[config.mk]
export PLATFORM = asap7
export DESIGN_NAME = loop_div_ctrl
export DESIGN_NICKNAME = d
export VERILOG_FILES = /design/src/rtl/loop_div_ctrl.sv
export SDC_FILE = /design/constraint.sdc
export NUM_CORES = 1
export LEC_CHECK = 0
export ABC_CLOCK_PERIOD_IN_PS = 630
export BUFFER_PORTS_ARGS = -buffer_cell BUFx3_ASAP7_75t_R
export CAP_MARGIN = 20
export CORE_UTILIZATION = 30
export CORNER = BC
export CTS_CLUSTER_SIZE = 28
export DETAILED_ROUTE_END_ITERATION = 6
export GPL_TIMING_DRIVEN = 0
export PLACE_DENSITY = 0.46
export SETUP_SLACK_MARGIN = 5.0
export SLEW_MARGIN = 40
export SYNTH_ARGS = -nofsm -noshare
export SYNTH_HDL_FRONTEND = slang
export SYNTH_SLANG_ARGS = --single-unit
[constraint.sdc]
# times in ps, capacitances in fF
create_clock -name clk -period 630 [get_ports clk]
set_input_delay 31.5 -clock clk [delete_from_list [all_inputs] [get_ports clk]]
set_output_delay 31.5 -clock clk [all_outputs]
set_load 2 [all_outputs]
[src/rtl/loop_div_ctrl.sv]
// PLL loop-divider ratio sequencer: accepts a new integer/fractional target,
// ramps div_n toward it in bounded steps and dithers N/N+1, updating only on wrap ticks.
module loop_div_ctrl #(
    parameter int N_W          = 6,
    parameter int FRAC_W       = 8,
    parameter int N_MIN        = 2,
    parameter int N_RESET      = 8,
    parameter int RAMP_STEP    = 1,
    parameter int SETTLE_TICKS = 4
) (
    input  logic              clk,
    input  logic              rst,
    input  logic              cyc_tick,
    input  logic              cfg_valid,
    output logic              cfg_ready,
    input  logic [N_W-1:0]    cfg_int,
    input  logic [FRAC_W-1:0] cfg_frac,
    input  logic              cfg_frac_en,
    output logic [N_W-1:0]    div_n,
    output logic              lock,
    output logic              cfg_err
);

    localparam int CNT_W = $clog2(SETTLE_TICKS + 1);
    localparam logic [N_W-1:0]   MIN_INT   = N_W'(N_MIN);
    localparam logic [N_W-1:0]   RST_INT   = N_W'(N_RESET);
    localparam logic [N_W-1:0]   STEP      = N_W'(RAMP_STEP);
    localparam logic [N_W-1:0]   MAX_DITH  = {{(N_W-1){1'b1}}, 1'b0};
    localparam logic [CNT_W-1:0] SETTLE_N  = CNT_W'(SETTLE_TICKS);

    typedef enum logic [1:0] {
        IDLE   = 2'd0,
        RAMP   = 2'd1,
        SETTLE = 2'd2
    } state_t;

    state_t              r_state,      w_state_nxt;
    logic [N_W-1:0]      r_cur_int,    w_cur_int_nxt;
    logic [N_W-1:0]      r_tgt_int,    w_tgt_int_nxt;
    logic [FRAC_W-1:0]   r_tgt_frac,   w_tgt_frac_nxt;
    logic                r_frac_en,    w_frac_en_nxt;
    logic [FRAC_W-1:0]   r_acc,        w_acc_nxt;
    logic [CNT_W-1:0]    r_settle_cnt, w_settle_cnt_nxt;
    logic [N_W-1:0]      r_div_n,      w_div_n_nxt;
    logic                r_cfg_err,    w_cfg_err_nxt;

    logic                w_accept;
    logic                w_legal;
    logic [FRAC_W:0]     w_sum;
    logic                w_up;
    logic [N_W-1:0]      w_dist;
    logic [CNT_W-1:0]    w_cnt_inc;

    assign w_accept  = cfg_valid && (r_state == IDLE);
    assign w_legal   = (cfg_int >= MIN_INT) && (!cfg_frac_en || (cfg_int <= MAX_DITH));
    assign w_sum     = {1'b0, r_acc} + {1'b0, r_tgt_frac};
    assign w_up      = (r_tgt_int > r_cur_int);
    assign w_dist    = w_up ? (r_tgt_int - r_cur_int) : (r_cur_int - r_tgt_int);
    assign w_cnt_inc = r_settle_cnt + CNT_W'(1);

    // NOTE: every signal gets a hold default first, so no path through the
    // case/if tree leaves a variable unassigned and no latch is inferred.
    always_comb begin
        w_state_nxt      = r_state;
        w_cur_int_nxt    = r_cur_int;
        w_tgt_int_nxt    = r_tgt_int;
        w_tgt_frac_nxt   = r_tgt_frac;
        w_frac_en_nxt    = r_frac_en;
        w_acc_nxt        = r_acc;
        w_settle_cnt_nxt = r_settle_cnt;
        w_div_n_nxt      = r_div_n;
        w_cfg_err_nxt    = 1'b0;

        if (cyc_tick) begin
            case (r_state)
                RAMP: begin
                    if (w_dist <= STEP) begin
                        w_cur_int_nxt    = r_tgt_int;
                        w_state_nxt      = SETTLE;
                        w_settle_cnt_nxt = '0;
                    end else if (w_up) begin
                        w_cur_int_nxt = r_cur_int + STEP;
                    end else begin
                        w_cur_int_nxt = r_cur_int - STEP;
                    end
                    w_div_n_nxt = w_cur_int_nxt;
                end
                default: begin
                    if (r_frac_en) begin
                        w_acc_nxt   = w_sum[FRAC_W-1:0];
                        w_div_n_nxt = r_cur_int + {{(N_W-1){1'b0}}, w_sum[FRAC_W]};
                    end else begin
                        w_acc_nxt   = '0;
                        w_div_n_nxt = r_cur_int;
                    end
                    if (r_state == SETTLE) begin
                        w_settle_cnt_nxt = w_cnt_inc;
                        if (w_cnt_inc == SETTLE_N) w_state_nxt = IDLE;
                    end
                end
            endcase
        end

        // A coincident tick already used the old settings above; the new target
        // takes effect from the next tick. cur_int never moves on an IDLE tick.
        if (w_accept) begin
            if (w_legal) begin
                w_tgt_int_nxt    = cfg_int;
                w_tgt_frac_nxt   = cfg_frac;
                w_frac_en_nxt    = cfg_frac_en;
                w_acc_nxt        = '0;
                w_settle_cnt_nxt = '0;
                w_state_nxt      = (cfg_int != r_cur_int) ? RAMP : SETTLE;
            end else begin
                w_cfg_err_nxt = 1'b1;
            end
        end
    end

    // NOTE: sequential state uses non-blocking assignments so every register
    // samples the pre-edge values regardless of statement order.
    always_ff @(posedge clk or posedge rst) begin
        if (rst) begin
            r_state      <= SETTLE;
            r_cur_int    <= RST_INT;
            r_tgt_int    <= RST_INT;
            r_tgt_frac   <= '0;
            r_frac_en    <= 1'b0;
            r_acc        <= '0;
            r_settle_cnt <= '0;
            r_div_n      <= RST_INT;
            r_cfg_err    <= 1'b0;
        end else begin
            r_state      <= w_state_nxt;
            r_cur_int    <= w_cur_int_nxt;
            r_tgt_int    <= w_tgt_int_nxt;
            r_tgt_frac   <= w_tgt_frac_nxt;
            r_frac_en    <= w_frac_en_nxt;
            r_acc        <= w_acc_nxt;
            r_settle_cnt <= w_settle_cnt_nxt;
            r_div_n      <= w_div_n_nxt;
            r_cfg_err    <= w_cfg_err_nxt;
        end
    end

    assign cfg_ready = (r_state == IDLE);
    assign lock      = (r_state == IDLE);
    assign div_n     = r_div_n;
    assign cfg_err   = r_cfg_err;

endmodule

=== Word-level counts from Yosys, hierarchy flattened ===
Cells that the tools add are included.

* Register bits: 41
* Input port bits: 19
* Output and inout port bits: 9
* Logic and storage cells: 57

* Add/subtract/negate cells: 7
* $lt $le $gt $ge: 4
* Equal/unequal tests: 4
* Multiplexer cells: 26
* Reductions and logical operators: 7

{| class="wikitable"
|+ Operators with widths
! cell !! count
|-
| $mux W8 || 5
|-
| $mux W6 || 5
|-
| $mux W3 || 6
|-
| $mux W2 || 8
|-
| $sub A6 B6 Y6 || 2
|-
| $add A8 B8 Y9 || 1
|-
| $add A6 B1 Y6 || 1
|-
| $add A6 B1 Y6 const B || 1
|-
| $ge A6 B2 Y1 const B || 1
|-
| $gt A6 B6 Y1 || 1
|-
| $le A6 B1 Y1 const B || 1
|-
| $le A6 B6 Y1 const B || 1
|-
| $ne A6 B6 Y1 || 1
|-
| $sub A6 B1 Y6 const B || 1
|-
| $reduce_and A2 Y1 || 2
|-
| $add A3 B1 Y3 const B || 1
|-
| $eq A3 B3 Y1 const B || 1
|-
| $eq A2 B1 Y1 const B || 1
|-
| $eq A2 B2 Y1 const B || 1
|-
| $logic_and A1 B1 Y1 || 2
|-
| $logic_not A2 Y1 || 1
|-
| $mux W1 || 2
|-
| $logic_not A1 Y1 || 1
|-
| $logic_or A1 B1 Y1 || 1
|}

=== Depth between registers and ports, before layout ===
Gate-level depths: netlist (run 1).

* Depth in word-level cells: 8
* Gate-level depth with buffers: 14
* Gate-level depth less buffers: 13

=== Worst setup path before layout (run 1) ===
No wires, ideal clock.

* Path kind: reg-to-reg
* Start point: register r_cur_int[1]
* End point: register r_div_n[4] (netlist: div_n[4])
* Setup time: 5.7 ps
* Arrival: 316.6 ps
* Setup slack: 307.7 ps
* Cell stages (with the launch flop): 14
* Path buffers: 2
* Period minus slack after synthesis: 322.3 ps
* Cell sequence: DFFASRHQNx1 > BUFx6f > XOR2x2 > OR4x1 > NAND3x1 > OA21x2 > BUFx6f > INVx6 > FAx1 > AND3x1 > AO21x1 > XNOR2x2 > OA211x2 > OR3x1

* Word-level cells in the longest chain between the ends: 5
* Elaborated cells on any way between the ends: 12

{| class="wikitable"
|+ RTL lines
! element !! RTL line !! RTL
|-
| from (decl) || 38 || <nowiki>logic [N_W-1:0] r_cur_int, w_cur_int_nxt;</nowiki>
|-
| from (signal assigned) || 135 || <nowiki>r_cur_int <= w_cur_int_nxt;</nowiki>
|-
| $sub A6 B6 Y6 / $gt A6 B6 Y1 (equally long branches) || 58, 57 ||
|-
| $mux W6 || 58 || <nowiki>assign w_dist = w_up ? (r_tgt_int - r_cur_int) : (r_cur_int - r_tgt_int);</nowiki>
|-
| $le A6 B1 Y1 || 77 || <nowiki>if (w_dist <= STEP) begin</nowiki>
|-
| $mux W6 || 77 ||
|-
| $mux W6 (*) || 75 || <nowiki>case (r_state)</nowiki>
|-
| to (signal assigned) || 141 || <nowiki>r_div_n <= w_div_n_nxt;</nowiki>
|-
| to (decl) || 44 || <nowiki>logic [N_W-1:0] r_div_n, w_div_n_nxt;</nowiki>
|}

Every way passes the cells marked *; elsewhere a longest branch is shown, timed or not.
A chain may end at the register's enable or synchronous reset.

=== Worst setup path in the final report (run 1) ===
* Start point: register r_cur_int[1]
* End point: register r_cur_int[4]

* Word-level cells in the longest chain between the ends: 4
* Elaborated cells on any way between the ends: 9

{| class="wikitable"
|+ RTL lines
! element !! RTL line
|-
| $sub A6 B6 Y6 / $gt A6 B6 Y1 (equally long branches) || 58, 57
|-
| $mux W6 || 58
|-
| $le A6 B1 Y1 || 77
|-
| $mux W6 (*) || 77
|}

Marked as above.

==> results.md, run 1 <==
- Initial core utilization: 30.69%
- Hold path depth: 2
- Rows: 46
- Startpoint types: register
- HP Class: input pin to register
- Fillers: 792
- Core Area: 156.9 um^2
- Die Wd: 14.67 um
- Post-CTS Setup Bufs: 0
- Number of global-route vias before repair: 3,339
- GRT overflow: 0
- Post-synthesis instance total: 357
- Pin count of the biggest net entering global routing: 42
- Synth area leaders: DFFASRHQNx1, XNOR2x2, OA21x2, XOR2x2, AO21x1
- Post-synth top flop: DFFASRHQNx1
- Cell variety after synth: 38
- Hold WS: 2.878 ps
- Clock Path Buffers: 2
- Worst-path clk slew: 19 ps
- Share of layout cells above drive strength 1: 41.14%
- Ys Warns: 1
- R2R setup slack: 280 ps
- IO buf count: 27
- Mapped Area: 48.17 um^2
- Post-route DRC: 0
- Top cell type's share of synthesized area: 32.26%
- CTS tree: done
- CP endpoint kind: register
- Overall Global Routing Usage: 6.685%
- Via density: 6.566
- Worst-path cell chain: BUFx6f > XOR2x2 > OR4x1 > NAND3x1 > OA21x2 > BUFx6f > INVx6 > AO21x1 > XNOR2x2 > AND4x1 > BUFx2 > AND3x1 > AO221x1
- FF-to-FF End: r_cur_int[4]
- ANT cells: 0
- Status: complete, no violations
- Wire per inst: 2.060 um
- Post-synthesis sequential area ratio: 32.26%
- Pleak: 31.35 nW
- Area grow syn2layout: 17.07%
- CTS Sinks: 41
- Worst hold start: cfg_int[5]
- Critical path data required time: 661 ps
- Delay of the slowest cell on the worst path: 54 ps
- Peak VDD IR: 0.004403 V
- Routed Antenna Nets: 0
- RePlAce Congestion: 0.5401
- Final Hold Viols: 0
- Vias post-DR: 3,493
- RSZ-0062 raised after global routing: false
- Multi-input gate area in the final layout: 28.77 um^2
- Clock Latency Late Sink: 44 ps
- Pre-antenna DRT Iters: 3
- Cell Pwr Density: 19,390 nW/um^2
- WHS Endpoint: r_tgt_int[5]
- Critical-path maximum fanout: 10
- Top cell by count, worst path: BUFx6f
- Worst path arrival time: 381 ps
- Die area: 215.2 um^2
- Register area: 15.54 um^2
- Final core occ: 35.93%
- Clk_skew: 2.655 ps
- # IOs: 28
- Root buf cell: BUFx4
- WS Path Type: register to register
- Most frequent cells in the layout: INVx1, DFFASRHQNx1, TIEHIx1
- Dpl hpwl: 823.9 um
- R2R Path Start: r_cur_int[1]
- Min Tclk post-route: 350.0 ps
- First-pass GRT wire length: 1772 um
- Mean post-synth cell area: 0.1349 um^2
- Slew @ Worst Pin: 160.4 ps
- Die Y: 14.67 um
- Achievable Freq: 2858 MHz
- Num CTS Buffers: 5
- H-tree Lvls: 2
- Nets: 463
- Final Cycle Share: 55.55%
- Slew Limit Fails: 0
- CP max-delay cell: DFFASRHQNx1
- Buffers plus inverters on the worst setup path: 4
- Relative slew margins: 49.88%
- Setup TNS: 0 ps
- DR iter-0 viols: 82
- Setup violators final: 0
- Max-Cap Viols: 0
- Worst reg2reg path depth: 13
- Yosys top cell by area: DFFASRHQNx1
- Ys async rst share: 100.0%
- Family with the most delay on the worst path: simple AND/OR/NAND/NOR gates
- Seq cells post-synth: 41
- Final wirelength: 1096 um
==> metal layers <==
| layer | wire (um) | up-vias | track usage (%) |
|---|---|---|---|
| M2 | 517 | 2004 | 16.77 |
| M6 | 0 | 0 | 0 |
| M4 | 54 | 21 | 1.638 |
| M1 | - | 1344 | - |
| M7 | 0 | - | 0 |
| M5 | 23 | 0 | 1.629 |
| M3 | 500 | 124 | 12.54 |
==> how the worst max path moves through the flow <==
stage / end / start / slack (ps) / depth (start not counted)
2_1_floorplan: div_n[4] / r_cur_int[1] / 308 / 13
3_3_place_gp: r_cur_int[4] / r_cur_int[1] / 282 / 13
3_5_place_dp: r_cur_int[4] / r_cur_int[1] / 283 / 13
4_1_cts: r_cur_int[4] / r_cur_int[1] / 280 / 13
5_1_grt: r_cur_int[4] / r_cur_int[1] / 267 / 13
6_report: r_cur_int[4] / r_cur_int[1] / 280 / 13
==> sequential cells by signal, summed over array words and instances (netlist names) <==
signal / cells
cfg_err: 1
div_n: 6
r_acc: 8
r_cur_int: 6
r_frac_en: 1
r_settle_cnt: 3
r_state: 2
r_tgt_frac: 8
r_tgt_int: 6
==> through the flow <==
stage | total power [mW] | cells | setup slack (ps) | area [um^2]
after detailed placement | 1.032 | 516 | 283.2 | 54.98
after global placement | 1.031 | 516 | 282.1 | 54.97
after floorplan | 0.9416 | 397 | 307.7 | 49.92
after global routing | 1.141 | 532 | 267.3 | 56.40
final | 1.094 | 532 | 280.0 | 56.40
after CTS | 1.097 | 531 | 280.4 | 56.32
==> cell usage after synthesis, types with 6 or more instances <==
library cell / n
AND4x1: 8
INVx1: 42
NOR2x1: 10
XNOR2x2: 21
AND3x1: 17
OA21x2: 30
AO32x1: 8
DFFASRHQNx1: 41
MAJx2: 6
AND2x2: 21
OR3x1: 14
NAND2x1: 22
AO21x1: 22
OA211x2: 6
XOR2x2: 16
BUFx2: 18
==> timing repair <==
action	CTS	global route
hold buffers	8	1
endpoints found under the setup margin	0	0
hold endpoints to repair	8	1
gates resized for setup	0	0
==> layout make-up <==
type                       instances  share of cell area (%)
clock buffer                       7                   1.344
sequential                        41                   27.56
multi-input combinational        250                   51.01
inverter                          43                   3.490
tap                               92                   4.757
timing repair buffer              36                   5.352
buffer                            22                   3.309
tie                               41                   3.180
==> logic make-up (layout without fill, tap and decap cells) <==
| logic type | count (synthesis) | after routing | synth area share [%] |
|---|---|---|---|
| DFF | 41 | 41 | 32.26 |
| AOI/OAI and AO/OA | 97 | 97 | 24.00 |
| adders and majority gates | 10 | 10 | 3.329 |
| and+or+nand+nor | 106 | 106 | 20.07 |
| xor gates and xnor gates | 37 | 37 | 12.32 |
| buffers and inverters | 65 | 108 | 7.930 |
| other | 1 | 41 | 0.09080 |
==> report_power, final <==
group | internal [mW] | switching (mW) | total (mW)
sequential | 0.161 | 0.0480 | 0.209
clock | 0.0282 | 0.0334 | 0.0617
combinational | 0.446 | 0.376 | 0.822
No activity file was read; power rests on OpenSTA's default activity.
==> inputs of run 2 (changes only) <==
ABC_AREA = 1   (was not set)
ABC_CLOCK_PERIOD_IN_PS = 320   (was 630)
PLACE_DENSITY = 0.47   (was 0.46)
clock period = 320 ps   (was 630 ps; I/O delays follow)
==> results.md, run 2 <==
- Status: complete, no violations
- Num CTS Buffers: 5
- Vias post-DR: 3,775
- Via density: 5.964
- Relative slew margins: 55.79%
- Largest registers: r_acc (8), r_tgt_frac (8)
- IO buf count: 27
- Seq cells post-synth: 41
- ANT cells: 0
- Worst-path clk slew: 19 ps
- Overall Global Routing Usage: 5.865%
- Die area: 237.3 um^2
- RSZ-0062 raised after global routing: false
- M4 Use GR: 1.484%
- HP Class: input pin to async pin
- Pin count of the biggest net entering global routing: 42
- DR iter-0 viols: 25
- Ys Warns: 1
- Wire per inst: 1.763 um
- GRT overflow: 0
- Mean post-synth cell area: 0.1281 um^2
- Pre-antenna DRT Iters: 2
- Initial core utilization: 30.55%
- First-pass GRT wire length: 1820 um
- Die Wd: 15.41 um
- Number of global-route vias before repair: 3,603
- CP endpoint kind: register
- Routed Antenna Nets: 0
- CTS Sinks: 41
- Most common cell after layout, fill and taps aside: NOR2x1
- Grt M2 use: 13.40%
- Final Hold Viols: 0
- Final wirelength: 1116 um
- Clk_skew: 2.886 ps
- Clock Latency Late Sink: 43 ps
- # IOs: 28
- Nets: 558
- Setup TNS: 0 ps
- Most frequent cells in the layout: NOR2x1, INVx1, AO21x1
- Min Tclk post-route: 301.9 ps
- Ys async rst share: 100.0%
- Clock Path Buffers: 2
- Slew @ Worst Pin: 141.5 ps
- Post-synthesis instance total: 421
- Rows: 49
- RePlAce Congestion: 0.5499
- H-tree Lvls: 2
- CTS tree: done
- Mapped Area: 53.92 um^2
- M3 GRT Util: 12.31%
- Worst path arrival time: 333 ps
- Area grow syn2layout: 20.39%
- Core Area: 176.5 um^2
- Max-Cap Viols: 0
- Post-synth top flop: DFFASRHQNx1
- Achievable Freq: 3312 MHz
- Share of layout cells above drive strength 1: 31.40%
- Fillers: 911
- Most crowded layer after global routing: M2
- Yosys top cell by area: DFFASRHQNx1
- Startpoint types: register
- WS Path Type: register to register
- Post-synthesis sequential area ratio: 28.83%
- Slew Limit Fails: 0
- Most frequent cells after synthesis: NOR2x1, INVx1, AO21x1
- Critical path data required time: 351 ps
- Critical-path maximum fanout: 10
- Setup violators final: 0
- Worst reg2reg path depth: 14
- Post-route DRC: 0
- Cell variety after synth: 36
- Synth area leaders: DFFASRHQNx1, NOR2x1, OAI21x1, XOR2x2, AO21x1
- Die Y: 15.41 um
- Most common cell in the netlist: NOR2x1
- Dpl hpwl: 881.1 um
- Final Cycle Share: 94.35%
- Top cell type's share of synthesized area: 28.83%
- Root buf cell: BUFx4
[run 2: what timing repair did]
item	4_1_cts	5_1_grt
hold buffers	31	0
setup buffers	3	5
pin swaps	2	5
gates resized for setup	1	1
endpoints found under the hold margin	16	0
gates cloned	1	0
endpoints found under the setup margin	5	12
[run 2: stage by stage]
step	cells	area, um^2	hold WS [ps]	worst slack [ps]	utilization [%]
after global routing	633	64.91	4.778	5.267	36.78
final	633	64.91	2.659	18.06	36.78
after detailed placement	586	60.90	30.01	0.1963	34.51
after global placement	586	60.89	29.96	1.559	34.50
after CTS	628	64.46	4.261	11.59	36.53
after floorplan	461	55.67	18.92	25.89	-
[run 2: final timing paths]
check / startpoint / endpoint / slack, ps
max: r_cur_int[0] / div_n[4] / 18
min: rst / r_settle_cnt[0] / 3
max reg2reg: r_cur_int[0] / div_n[4] / 18
min reg2reg: div_n[1] / div_n[1] / 50
max in group asynchronous: rst / div_n[3] / 262
min in group clk: cfg_valid / cfg_err / 7
[run 2: logic make-up after synthesis]
group,count (synthesis),share of synthesized area [%]
adder cells (fa/ha/maj),7,2.244
other,1,0.08112
buffers and inverters,77,9.113
AO/OA/AOI/OAI,117,23.31
AND/OR/NAND/NOR,144,26.23
XOR/XNOR,34,10.19
flip-flops,41,28.83
[run 2: cell type report]
type                    instances  area, um^2  share of cell area, %
clock inverters                 1     0.07290                 0.1123
multi-input cells             303       33.64                  51.82
repair buffers                 66       5.322                  8.199
tie cells                      41       1.793                  2.763
inverters                      57       2.654                  4.088
plain buffers                  20       2.289                  3.527
flip-flops and latches         41       15.54                  23.94
well taps                      98       2.858                  4.403
clock buffers                   6      0.7436                  1.146
[run 2: layer usage]
layer  wire (um)  up-vias
M7             0        -
M6             0        0
M5            16        0
M4            49       17
M3           571      120
M2           478     2115
M1             -     1523
[run 2: critical path, cell delays in order, from the launching register on]
cell         delay (ps)
DFFASRHQNx1          47
BUFx6f               20
INVx3                10
NAND2x2              11
AOI21x1              19
NOR2x2               14
NOR2x2               16
NOR2x2               20
BUFx12f              19
FAx1                 26
NAND3x1              17
OAI21x1              12
XOR2x2               26
NOR2x1               11
OAI21x1              12
Power of run 2 is not shown: default switching activity piles up to over one toggle a cycle in this logic, so the estimate is an artifact.
==> inputs of run 3 (changes only) <==
RECOVER_POWER = 100   (was not set)
==> results.md, run 3 (synthesis results as in run 2) <==
- Delay of the slowest cell on the worst path: 44 ps
- Critical path data required time: 349 ps
- CP max-delay cell: DFFASRHQNx1
- Pin count of the biggest net entering global routing: 42
- FF-to-FF End: div_n[2]
- Dpl hpwl: 881.1 um
- Via density: 5.953
- WS Path Type: register to register
- Wire per inst: 1.763 um
- WHS Endpoint: r_tgt_frac[5]
- Achievable Freq: 3308 MHz
- Multi-input gate area in the final layout: 33.58 um^2
- Slew @ Worst Pin: 270.8 ps
- HP Class: input pin to register
- Relative slew margins: 15.38%
- Min Tclk post-route: 302.3 ps
- Post-route DRC: 0
- Overall Global Routing Usage: 5.865%
- RePlAce Congestion: 0.5499
- Slew Limit Fails: 0
- Worst hold start: cfg_frac[5]
- Area grow syn2layout: 19.98%
- H-tree Lvls: 2
- Nets: 558
- Worst reg2reg path depth: 16
- GRT overflow: 0
- Clk_skew: 3.079 ps
- Max-Cap Viols: 0
- CTS Sinks: 41
- Most frequent cells in the layout: NOR2x1, INVx1, BUFx2
- Die Y: 15.41 um
- Clock Path Buffers: 2
- Fillers: 910
- R2R Path Start: r_cur_int[3]
- IO buf count: 27
- Worst path arrival time: 331 ps
- DR iter-0 viols: 19
- Dpl ws: 0.1963 ps
- Initial core utilization: 30.55%
- Startpoint types: register
- First-pass GRT wire length: 1820 um
- CP endpoint kind: register
- Clock Latency Late Sink: 43 ps
- Core Area: 176.5 um^2
- R2R setup slack: 18 ps
- Die Wd: 15.41 um
- Vias post-DR: 3,768
- Critical-path maximum fanout: 10
- Pre-antenna DRT Iters: 3
- Hold path depth: 4
- ANT cells: 0
- Num CTS Buffers: 5
- Final Hold Viols: 0
- # IOs: 28
- Rows: 49
- Share of layout cells above drive strength 1: 31.03%
- Final Cycle Share: 94.47%
- Root buf cell: BUFx4
- Die area: 237.3 um^2
- RSZ-0062 raised after global routing: false
- Most common cell after layout, fill and taps aside: NOR2x1
- CTS tree: done
- Setup violators final: 0
- Number of global-route vias before repair: 3,603
- Setup TNS: 0 ps
- Largest registers: r_acc (8), r_tgt_frac (8)
- Routed Antenna Nets: 0
- Final wirelength: 1116 um
- Status: complete, no violations
- Setup WS post-layout: 17.71 ps
- Register area: 15.54 um^2
- Worst-path clk slew: 19 ps
- Worst-path cell chain: BUFx6f > INVx3 > NOR2x1 > OAI21x1 > NAND2x1 > NOR2x2 > INVx2 > NAND2x1 > NAND2x1 > AOI21x1 > NOR2x2 > NOR2x1 > NAND2x2 > BUFx6f > OAI21x1 > OAI21x1
-- run 3: changes by cell type in the layout (fill, tap and decap cells not counted) --
cell / before / now
BUFx2: 38 / 48
BUFx3: 38 / 28
INVx1: 48 / 49
INVx2: 7 / 6
NOR2x1: 58 / 59
NOR2x2: 7 / 6
-- run 3: critical path: cells and delay by family (launching register included) --
family | cells | cell delay [ps]
and+or+nand+nor | 8 | 120
buffers and inverters | 4 | 65
AOI/OAI and AO/OA | 4 | 51
DFF | 1 | 44
-- run 3: how the worst max path moves through the flow --
stage | from | to | cells past startpoint
floorplan | r_cur_int[1] | div_n[4] | 13
global placement | r_cur_int[1] | div_n[4] | 13
detailed placement | r_cur_int[1] | div_n[4] | 13
CTS | r_cur_int[0] | div_n[2] | 15
global route | r_cur_int[3] | r_cur_int[2] | 16
finish | r_cur_int[3] | div_n[2] | 16
-- run 3: through the flow --
stage          instance area (um^2)  hold slack [ps]  std cells  utilization, %
2_1_floorplan                 55.67            18.92        461               -
3_3_place_gp                  60.89            29.96        586           34.50
3_5_place_dp                  60.90            30.01        586           34.51
4_1_cts                       64.46            4.261        628           36.53
5_1_grt                       64.69            5.170        633           36.66
6_report                      64.69            7.035        633           36.66
-- run 3: area by class of cell --
type	count	area share, %
plain buffers	20	3.538
clock buffers	6	1.149
clock inverters	1	0.1127
inverters	57	4.079
multi-input cells	303	51.90
flip-flops and latches	41	24.03
well taps	98	4.417
tie cells	41	2.772
repair buffers	66	8.001
-- run 3: metal layers --
metal  wire length (um)  vias up  global-route usage [%]
M7                    0        -                       0
M6                    0        0                       0
M5                   16        0                   1.135
M4                   47       17                   1.484
M3                  570      117                   12.31
M2                  481     2111                   13.40
M1                    -     1523                       -
-- run 3: timing repair --
action,4_1_cts,5_1_grt
cloned,1,0
hold endpoints to repair,16,0
gates resized for setup,1,1
endpoints found under the setup margin,5,12
setup buffers,3,5
hold buffers,31,0
pin swaps,2,5
Power of run 3 is left out for the same reason.
